File: src/rtl/qdma_h2c_axis_adapter.sv
// ============================================================================
// Module   : qdma_h2c_axis_adapter
// Purpose  : Bridges the QDMA H2C stream (mty-encoded, per-beat sideband)
//            onto a plain AXI4-Stream with tkeep. Latches qid/port per packet,
//            truncates errored or oversized packets, discards zero-byte
//            packets, counts forwarded and dropped packets, and registers the
//            output through a 2-entry skid buffer.
// Revision : 1.0 - initial release
// ============================================================================
`default_nettype none

module qdma_h2c_axis_adapter #(
    parameter int DATA_WIDTH    = 512,
    parameter int QID_WIDTH     = 11,
    parameter int MAX_PKT_BEATS = 32
) (
    input  logic                      axis_aclk,
    input  logic                      aresetn,
    // QDMA H2C stream
    input  logic [DATA_WIDTH-1:0]     s_axis_h2c_tdata,
    input  logic                      s_axis_h2c_tvalid,
    output logic                      s_axis_h2c_tready,
    input  logic                      s_axis_h2c_tlast,
    input  logic [5:0]                s_axis_h2c_tuser_mty,
    input  logic                      s_axis_h2c_tuser_err,
    input  logic                      s_axis_h2c_tuser_zero_byte,
    input  logic [QID_WIDTH-1:0]      s_axis_h2c_tuser_qid,
    input  logic [2:0]                s_axis_h2c_tuser_port_id,
    // Pipeline AXI4-Stream
    output logic [DATA_WIDTH-1:0]     m_axis_tdata,
    output logic [DATA_WIDTH/8-1:0]   m_axis_tkeep,
    output logic                      m_axis_tvalid,
    input  logic                      m_axis_tready,
    output logic                      m_axis_tlast,
    output logic [QID_WIDTH-1:0]      m_axis_tuser_qid,
    output logic [2:0]                m_axis_tuser_port_id,
    output logic                      m_axis_tuser_err,
    // Statistics
    output logic [31:0]               pkt_cnt,
    output logic [31:0]               drop_cnt
);

    // ------------------------------------------------------------------------
    // Constants
    // ------------------------------------------------------------------------
    localparam int c_keep_w   = DATA_WIDTH / 8;
    // Skid entry layout, LSB first: err, port[2:0], qid, last, keep, data
    localparam int c_port_lsb = 1;
    localparam int c_qid_lsb  = 4;
    localparam int c_last_bit = 4 + QID_WIDTH;
    localparam int c_keep_lsb = 5 + QID_WIDTH;
    localparam int c_data_lsb = c_keep_lsb + c_keep_w;
    localparam int c_ent_w    = c_data_lsb + DATA_WIDTH;

    localparam logic [1:0] c_st_idle   = 2'd0;
    localparam logic [1:0] c_st_in_pkt = 2'd1;
    localparam logic [1:0] c_st_drop   = 2'd2;

    // Beat index at which a still-open packet is force-terminated
    localparam logic [7:0]          c_last_beat = 8'(MAX_PKT_BEATS - 1);
    localparam logic [c_keep_w-1:0] c_keep_ones = '1;
    localparam logic [31:0]         c_cnt_max   = 32'hFFFF_FFFF;

    // ------------------------------------------------------------------------
    // Registers
    // ------------------------------------------------------------------------
    logic [1:0]           r_state;
    logic [7:0]           r_beats;
    logic [QID_WIDTH-1:0] r_qid;
    logic [2:0]           r_port;
    logic [31:0]          r_pkt_cnt;
    logic [31:0]          r_drop_cnt;
    logic                 r_tready;
    logic [1:0]           r_count;
    logic [c_ent_w-1:0]   r_slot0;
    logic [c_ent_w-1:0]   r_slot1;

    // ------------------------------------------------------------------------
    // Combinational classification of the current input beat
    // ------------------------------------------------------------------------
    logic                 w_accept;
    logic                 w_fwd;
    logic                 w_force_last;
    logic                 w_pkt_inc;
    logic                 w_drop_inc;
    logic                 w_use_in_side;
    logic [1:0]           w_nstate;
    logic [7:0]           w_nbeats;
    logic [c_keep_w-1:0]  w_keep;
    logic [QID_WIDTH-1:0] w_qid;
    logic [2:0]           w_port;
    logic [c_ent_w-1:0]   w_in_entry;
    logic                 w_push;
    logic                 w_pop;
    logic [1:0]           w_count_next;

    assign w_accept = s_axis_h2c_tvalid & r_tready;

    // Decide per accepted beat: forward or not, forced termination, counter bumps, next state
    always_comb begin
        w_fwd         = 1'b0;
        w_force_last  = 1'b0;
        w_pkt_inc     = 1'b0;
        w_drop_inc    = 1'b0;
        w_use_in_side = 1'b0;
        w_nstate      = r_state;
        w_nbeats      = r_beats;
        if (w_accept) begin
            case (r_state)
                c_st_idle: begin
                    if (s_axis_h2c_tuser_zero_byte) begin
                        w_drop_inc = 1'b1;
                        w_nstate   = s_axis_h2c_tlast ? c_st_idle : c_st_drop;
                    end else if (s_axis_h2c_tuser_err) begin
                        w_fwd         = 1'b1;
                        w_force_last  = 1'b1;
                        w_drop_inc    = 1'b1;
                        w_use_in_side = 1'b1;
                        w_nstate      = s_axis_h2c_tlast ? c_st_idle : c_st_drop;
                    end else if (s_axis_h2c_tlast) begin
                        w_fwd         = 1'b1;
                        w_pkt_inc     = 1'b1;
                        w_use_in_side = 1'b1;
                    end else begin
                        w_fwd         = 1'b1;
                        w_use_in_side = 1'b1;
                        w_nbeats      = 8'd1;
                        w_nstate      = c_st_in_pkt;
                    end
                end
                c_st_in_pkt: begin
                    if (s_axis_h2c_tuser_err ||
                        ((r_beats == c_last_beat) && !s_axis_h2c_tlast)) begin
                        w_fwd        = 1'b1;
                        w_force_last = 1'b1;
                        w_drop_inc   = 1'b1;
                        w_nbeats     = 8'd0;
                        w_nstate     = s_axis_h2c_tlast ? c_st_idle : c_st_drop;
                    end else if (s_axis_h2c_tlast) begin
                        w_fwd     = 1'b1;
                        w_pkt_inc = 1'b1;
                        w_nbeats  = 8'd0;
                        w_nstate  = c_st_idle;
                    end else begin
                        w_fwd    = 1'b1;
                        w_nbeats = r_beats + 8'd1;
                    end
                end
                c_st_drop: begin
                    if (s_axis_h2c_tlast) begin
                        w_nstate = c_st_idle;
                    end
                end
                default: begin
                    w_nstate = c_st_idle;
                    w_nbeats = 8'd0;
                end
            endcase
        end
    end

    // mty only trims a genuine input last beat; forced-last beats stay full width
    assign w_keep = s_axis_h2c_tlast ? (c_keep_ones >> s_axis_h2c_tuser_mty) : c_keep_ones;
    // A packet's first beat carries its own sideband; later beats reuse the latched copy
    assign w_qid  = w_use_in_side ? s_axis_h2c_tuser_qid     : r_qid;
    assign w_port = w_use_in_side ? s_axis_h2c_tuser_port_id : r_port;

    assign w_in_entry = {s_axis_h2c_tdata, w_keep, (s_axis_h2c_tlast | w_force_last),
                         w_qid, w_port, w_force_last};

    assign w_push       = w_fwd;
    assign w_pop        = (r_count != 2'd0) & m_axis_tready;
    assign w_count_next = r_count + {1'b0, w_push} - {1'b0, w_pop};

    // Packet FSM, beat counter and per-packet sideband latch
    always_ff @(posedge axis_aclk or negedge aresetn) begin
        if (!aresetn) begin
            r_state <= c_st_idle;
            r_beats <= 8'd0;
            r_qid   <= '0;
            r_port  <= 3'd0;
        end else begin
            r_state <= w_nstate;
            r_beats <= w_nbeats;
            if (w_use_in_side) begin
                r_qid  <= s_axis_h2c_tuser_qid;
                r_port <= s_axis_h2c_tuser_port_id;
            end
        end
    end

    // Saturating packet and drop counters
    always_ff @(posedge axis_aclk or negedge aresetn) begin
        if (!aresetn) begin
            r_pkt_cnt  <= 32'd0;
            r_drop_cnt <= 32'd0;
        end else begin
            if (w_pkt_inc && (r_pkt_cnt != c_cnt_max)) begin
                r_pkt_cnt <= r_pkt_cnt + 32'd1;
            end
            if (w_drop_inc && (r_drop_cnt != c_cnt_max)) begin
                r_drop_cnt <= r_drop_cnt + 32'd1;
            end
        end
    end

    // Two-entry skid buffer; slot0 is the head presented on the output.
    // Input ready is registered from the next occupancy, so m_axis_tready
    // never reaches s_axis_h2c_tready combinationally.
    always_ff @(posedge axis_aclk or negedge aresetn) begin
        if (!aresetn) begin
            r_slot0  <= '0;
            r_slot1  <= '0;
            r_count  <= 2'd0;
            r_tready <= 1'b0;
        end else begin
            if (w_push && w_pop) begin
                if (r_count == 2'd2) begin
                    r_slot0 <= r_slot1;
                    r_slot1 <= w_in_entry;
                end else begin
                    r_slot0 <= w_in_entry;
                end
            end else if (w_push) begin
                if (r_count == 2'd0) begin
                    r_slot0 <= w_in_entry;
                end else begin
                    r_slot1 <= w_in_entry;
                end
            end else if (w_pop) begin
                r_slot0 <= r_slot1;
            end
            r_count  <= w_count_next;
            r_tready <= (w_count_next < 2'd2);
        end
    end

    // ------------------------------------------------------------------------
    // Outputs
    // ------------------------------------------------------------------------
    assign s_axis_h2c_tready    = r_tready;
    assign m_axis_tvalid        = (r_count != 2'd0);
    assign m_axis_tdata         = r_slot0[c_data_lsb +: DATA_WIDTH];
    assign m_axis_tkeep         = r_slot0[c_keep_lsb +: c_keep_w];
    assign m_axis_tlast         = r_slot0[c_last_bit];
    assign m_axis_tuser_qid     = r_slot0[c_qid_lsb +: QID_WIDTH];
    assign m_axis_tuser_port_id = r_slot0[c_port_lsb +: 3];
    assign m_axis_tuser_err     = r_slot0[0];
    assign pkt_cnt              = r_pkt_cnt;
    assign drop_cnt             = r_drop_cnt;

endmodule

`default_nettype wire

File: config.mk
export PLATFORM = asap7
export DESIGN_NAME = qdma_h2c_axis_adapter
export DESIGN_NICKNAME = d
export VERILOG_FILES = /design/src/rtl/qdma_h2c_axis_adapter.sv
export SDC_FILE = /design/constraint.sdc
export NUM_CORES = 2
export LEC_CHECK = 0
export BUFFER_PORTS_ARGS = -buffer_cell BUFx4_ASAP7_75t_R
export CAP_MARGIN = 10
export CORE_MARGIN = 2
export CORE_UTILIZATION = 57
export CORNER = WC
export CTS_CLUSTER_DIAMETER = 30
export DETAILED_ROUTE_END_ITERATION = 6
export HOLD_SLACK_MARGIN = 5.0
export PLACE_DENSITY = 0.82
export SYNTH_ARGS = -nofsm -noshare
export SYNTH_HDL_FRONTEND = slang
export SYNTH_SLANG_ARGS = --single-unit
File: constraint.sdc
# times in ps, capacitances in fF
create_clock -name axis_aclk -period 1510 [get_ports axis_aclk]
set_input_delay 75.5 -clock axis_aclk [delete_from_list [all_inputs] [get_ports axis_aclk]]
set_output_delay 75.5 -clock axis_aclk [all_outputs]
set_load 5 [all_outputs]
# Yosys cells after proc, flatten, opt, wreduce, memory -nomap -nowiden
# Index checks and enable logic that the tools add are counted.
# word_totals
reg_bits	1275
wordCells	93
# classes
add_sub_neg	5
magnitude_cmp	1
n_eq_ne	13
shift	1
n_mux	44
bitwise_logic	4
reduce_logical	15
# op_table
cell	n
2-to-1 mux 592 bit	9
adder 32 x 1 -> 32 bit, second input constant	2
2-to-1 mux 64 bit	1
!= test 32 bit, second input constant	2
>> shifter 64 x 6 -> 64 bit, first input constant	1
2-to-1 mux 8 bit	5
one-hot mux 8 bit (3 select lines)	1
2-to-1 mux 1 bit	15
2-to-1 mux 2 bit	6
2-to-1 mux 11 bit	1
adder 8 x 1 -> 8 bit, second input constant	1
equality test 8 x 5 -> 1 bit, second input constant	1
!= test 2 bit, second input constant	4
one-hot mux 1 bit (2 select lines)	4
one-hot mux 2 bit (3 select lines)	1
AND reduction 5 bit	1
equality test 2 bit, second input constant	2
logical AND 1 bit	4
zero test 2 bit	2
!= test 4 bit, second input constant	1
AND reduction 2 bit	2
nonzero test 2 bit	2
2-to-1 mux 3 bit	1
!= test 3 x 1 -> 1 bit, second input constant	1
12 further kinds	13

# Depth between registers and ports, before layout
# depth
word_depth	10
depth_mapped	10

# Worst setup path after synthesis
# OpenSTA, ideal clock, no wires.
# synth_path
path_kind	reg-to-reg
from	reg r_pkt_cnt[11], in the netlist pkt_cnt[11]
to	reg r_pkt_cnt[24], in the netlist pkt_cnt[24]
arrival_time_ps	511.7
t_required_ps	1470.2
slack_ps	958.5
path_stages_with_launch	8
cell_sequence	DFFASRHQNx1 OR5x1 OR5x1 OR2x2 OR3x1 BUFx4f OR5x1 XNOR2x1
# synth_between
elab_chain_cells	2
word_cells_on_any_way	3
# synth_rtl
element	line_no	text
start: declaration	71	logic [31:0] r_pkt_cnt;
start signal: assignment	199	r_pkt_cnt <= r_pkt_cnt + 32'd1;
parallel branches: the longest is 2 deep, another holds adder 32 x 1 -> 32 bit	-	
# Several ways; the timed one is not identified.
# A chain may end at the register's enable or synchronous reset.

# Final worst setup path
# layout_path
from	reg r_state[1]
to	reg r_slot0[560]
# layout_between
elab_chain_cells	6
word_cells_on_any_way	10
# layout_rtl
element	line_no	text
start: declaration	67	logic [1:0] r_state;
start signal: assignment	178	r_state <= c_st_idle;
start signal: assignment	183	r_state <= w_nstate;
equality test 2 x 1 -> 1 bit / zero test 2 bit (equally long branches)	109	case (r_state)
one-hot mux 1 bit (2 select lines) (*)	109	
2-to-1 mux 1 bit (*)	108	if (w_accept) begin
logical AND 1 bit	217	if (w_push && w_pop) begin
!= test 3 x 1 -> 1 bit (no source line) / nonzero test 3 bit (equally long branches)	-	
AND reduction 2 bit (no source line)	-	
end signal: assignment	219	r_slot0 <= r_slot1;
end signal: assignment	222	r_slot0 <= w_in_entry;
end signal: assignment	226	r_slot0 <= w_in_entry;
end: declaration	75	logic [c_ent_w-1:0] r_slot0;
# Every way passes the cells marked *; elsewhere a longest branch is shown, timed or not.

==> reports/results.txt <==
The first-pass detailed-route iteration total was 5. The congestion estimate from routability-driven global placement came to 0.615. The mean post-synth cell area came out at 0.154 sq um.

The logs give 1 for the number of warning messages in the yosys log and 123 for the maximum number of pins on one net before global-route repair. The count of buffers inserted at the top-level ports works out to 1196. The tools report the routed wire length as 26300 um. The final critical path takes up 59.1% of the cycle. The synthesized design spends more area on one cell type than any other, namely DFFASRHQNx1_ASAP7_75t_R. The die boundary width was 43.3 um; the count of distinct cell types in the synthesized netlist was 34. The number of antenna diodes in the final layout is 0. Based on the critical path, the design can be clocked at up to 1.12 GHz. The tools report the hold path startpoint as s_axis_h2c_tdata[458].

After the last flow step, the layout net total stands at 9522. The post-layout instance area came out at 1150 sq um. In the synthesized netlist the async set-or-reset flop fraction comes to 100%. The die outline area was 1870 sq um; the largest stage delay on the critical path was 159 ps. The layer flagged by global routing as most heavily used is M2.

The tree is rooted in a BUFx8_ASAP7_75t_R. The checks that failed: slew limit. The total core area is 1520 sq um, and the largest fanout on the critical path is 89.

The critical path is of the register to register type. Summing all placed instances gives a cell area of 1040 sq um. After floorplanning, the core was divided into 144 placement rows. Via count of the first global-routing pass: 62993. The filler cells instantiated in the layout total 6551. The count of cells along the worst hold path is 4, and the number of hold-slack violations in the final timing report is 0. First-iteration detailed-routing DRC count: 2399. In this run the critical register-to-register path is launched from r_state[1].

The largest individual stage delay along the critical path comes from the cell BUFx5_ASAP7_75t_R. Most instantiated flip-flop cell in the synthesis netlist: DFFASRHQNx1_ASAP7_75t_R. Among cell families on the critical path, the largest total delay comes from buffers and inverters. The starting utilization of the core area came out at 57.7%. TritonCTS created 72 clock buffers.

The worst flop-to-flop path endpoint is r_slot0[560]. Data on the critical path arrives at its endpoint at 1003 ps. By count the netlist is led by DFFASRHQNx1_ASAP7_75t_R, INVx1_ASAP7_75t_R, AO21x1_ASAP7_75t_R.

STA classifies the critical path startpoint as a register. After synthesis, flip-flops and latches occupy 55.0% of the total area. Global routing used 16.3% of the available tracks across all layers. The run gives 17.2 ps as the final setup skew.

The run gives -11.8% as the worst relative slew slack. The post-synthesis instance area is 879 sq um. The most common cell in the synthesized netlist is DFFASRHQNx1_ASAP7_75t_R. Setup repair after global routing left no endpoint under its margin. The maximum number of buffers from clock root to sink was 3. Number of flip-flops and latches in the synthesized netlist: 1275. The top cell type by area accounts for 55.0% of the synthesized area.

The area added between synthesis and finish was 31.4%. Required time of the critical path: 1620 ps. After detailed routing, the average wire length per cell comes to 2.79 um. The logs give 34.0% for the M2 track utilization from global routing and 1197 for the top-level port count. The depth of the worst register-to-register path is 8.

The cell seen most often among critical-path stages was BUFx5_ASAP7_75t_R. IR analysis of the VDD net gives a maximum drop of 0.00171 V. The first global-routing pass estimated 38300 um of wire. Together, buffers and inverters on the worst path number 3. Once detail routing completed, the nets flagged for antenna violations numbered 0. The tools report the critical path capture point type as a register. TritonCTS built the clock tree. The standby leakage power was 10700 nW. Type of the worst min-delay path: input port to register. Across all layers, the routed design uses 70483 vias. The average vias per placed instance came out at 7.50.

The logs give 0 for the max-cap violation count and 153 ps for the clock latency of the later-clocked register in the worst-skew pair. The flow ran to the end, but the final reports show violations. For this design the ratio of total power to cell area is 4030 nW/um^2. The floorplan step set the die height to 43.3 um. The DRC violation count after routing is 0, and the number of standard cells after synthesis is 5705. For the count of final setup violators, the log shows 0. Walking the worst path, the cells encountered are INVx1 > AO21x1 > NOR3x2 > BUFx5 > BUFx5 > NAND2x1 > OA211x2 > AOI21x1. Global routing used 7.99% of the available M4 tracks.

The slew at the pin closest to its max-slew limit works out to 358 ps. In the final layout, the share of cells above drive strength 1 is 36.3%. The post-CTS clock slew at the launch and capture registers of the worst setup and hold paths came out at 27 ps. Summed over all nets, the half-perimeter wirelength after detailed placement is 18500 um. By area the synthesized netlist is led by DFFASRHQNx1_ASAP7_75t_R, OA211x2_ASAP7_75t_R, AOI21x1_ASAP7_75t_R. For this design, the sink count on the clock tree is 1275. The H-tree generated during clock tree synthesis spans 3 levels. For hold timing, the worst endpoint is r_slot1[538]. Overall overflow remaining after global route: 0.

The number of max-slew violations in the final report is 82, and the worst setup slack for register-to-register paths is 617 ps. The global-route M3 utilization was 32.1%; the shortest clock period the worst path allows after layout was 893 ps. For the post-route setup TNS, the log shows 0 ps.
## cell type report
class                           count  area (sq um)  area share [%]
Tap cell                          361          10.5           0.911
Sequential cell                  1275           483            41.8
Inverter                          685          30.0            2.60
Clock inverter                     15          2.00           0.173
Tie cell                         1275          55.8            4.83
Timing Repair Buffer             2364           210            18.2
Multi-Input combinational cell   3310           334            28.9
Clock buffer                      115          28.8            2.49
## tightest hold or removal path, cell delays in order
cell	delay, ps
BUFx2_ASAP7_75t_R	23
BUFx4_ASAP7_75t_R	38
BUFx2_ASAP7_75t_R	28
AO21x1_ASAP7_75t_R	30
## state kept, by name, summed over array words and instances, names as in the netlist
signal and count:
r_qid 11, drop_cnt 32, r_beats 8, r_slot0 592
r_port 3, s_axis_h2c_tready 1, r_count 2, r_slot1 592
r_state 2, pkt_cnt 32
## power by group
part / total (W) / internal (W) / switching (W)
sequential: 0.00166 / 0.00138 / 0.000280
combinational: 0.00241 / 0.00106 / 0.00134
clock: 0.000590 / 0.000314 / 0.000276
total: 0.00465 / 0.00275 / 0.00190
## per-stage QoR
stage | cells | hold slack, ps | utilization (%) | worst slack (ps) | total power, W
floorplan | 6979 | 47.3 | - | 958 | 0.00337
global placement | 8182 | 79.4 | 68.5 | 690 | 0.00395
detailed placement | 8182 | 79.7 | 68.5 | 668 | 0.00399
CTS | 9397 | 5.03 | 75.8 | 661 | 0.00462
global route | 9400 | 5.15 | 75.8 | 601 | 0.00478
finish | 9400 | 17.7 | 75.8 | 617 | 0.00465
## layout by cell type, fill, tap and decap left out, drive strengths merged
cell and count:
NOR2 539, INV 698, AO211 1, OR5 10, AND3 21, OA211 580
OR2 53, AO32 3, AOI22 3, BUF 2479, AND5 5, OR3 64
XNOR2 45, AO31 1, NOR3 11, AOI211 19, AND4 12, AOI21 578
OAI22 5, NAND2 587, AO21 589, OAI21 40, DFFASRHQN 1275, CKINVDC 2
TIEHI 1275, OA21 67, OR4 29, XOR2 2, AND2 35, AO221 11
## worst max-delay path by stage
stage | startpoint | cells after the start | endpoint
6_report | r_state[1] | 8 | r_slot0[560]
4_1_cts | r_state[1] | 8 | r_slot0[574]
2_1_floorplan | pkt_cnt[11] | 7 | pkt_cnt[24]
5_1_grt | r_state[1] | 8 | r_slot0[560]
3_5_place_dp | r_state[1] | 8 | r_slot0[118]
3_3_place_gp | r_state[1] | 8 | r_slot0[577]
## repair_timing
item                                   in CTS  in global routing
endpoints found under the hold margin    1111                  3
setup buffers                               0                  0
hold buffers                             1085                  3
## metal layers
metal	vias to the layer above	routed length [um]
M1	24081	-
M2	38098	6950
M3	7186	12500
M4	1088	4950
M5	22	1840
M6	8	63
M7	-	0
## kinds of logic after synthesis
kind of cell           count (synthesis)  share of synthesized area, %
XOR/XNOR                              47                         0.864
other                                  1                       0.00498
buffers and inverters               1119                          7.03
flip-flops                          1275                          55.0
AND/OR/NAND/NOR                     1366                          13.8
AO/OA/AOI/OAI                       1897                          23.3
Power figures use the tool's default switching activity.
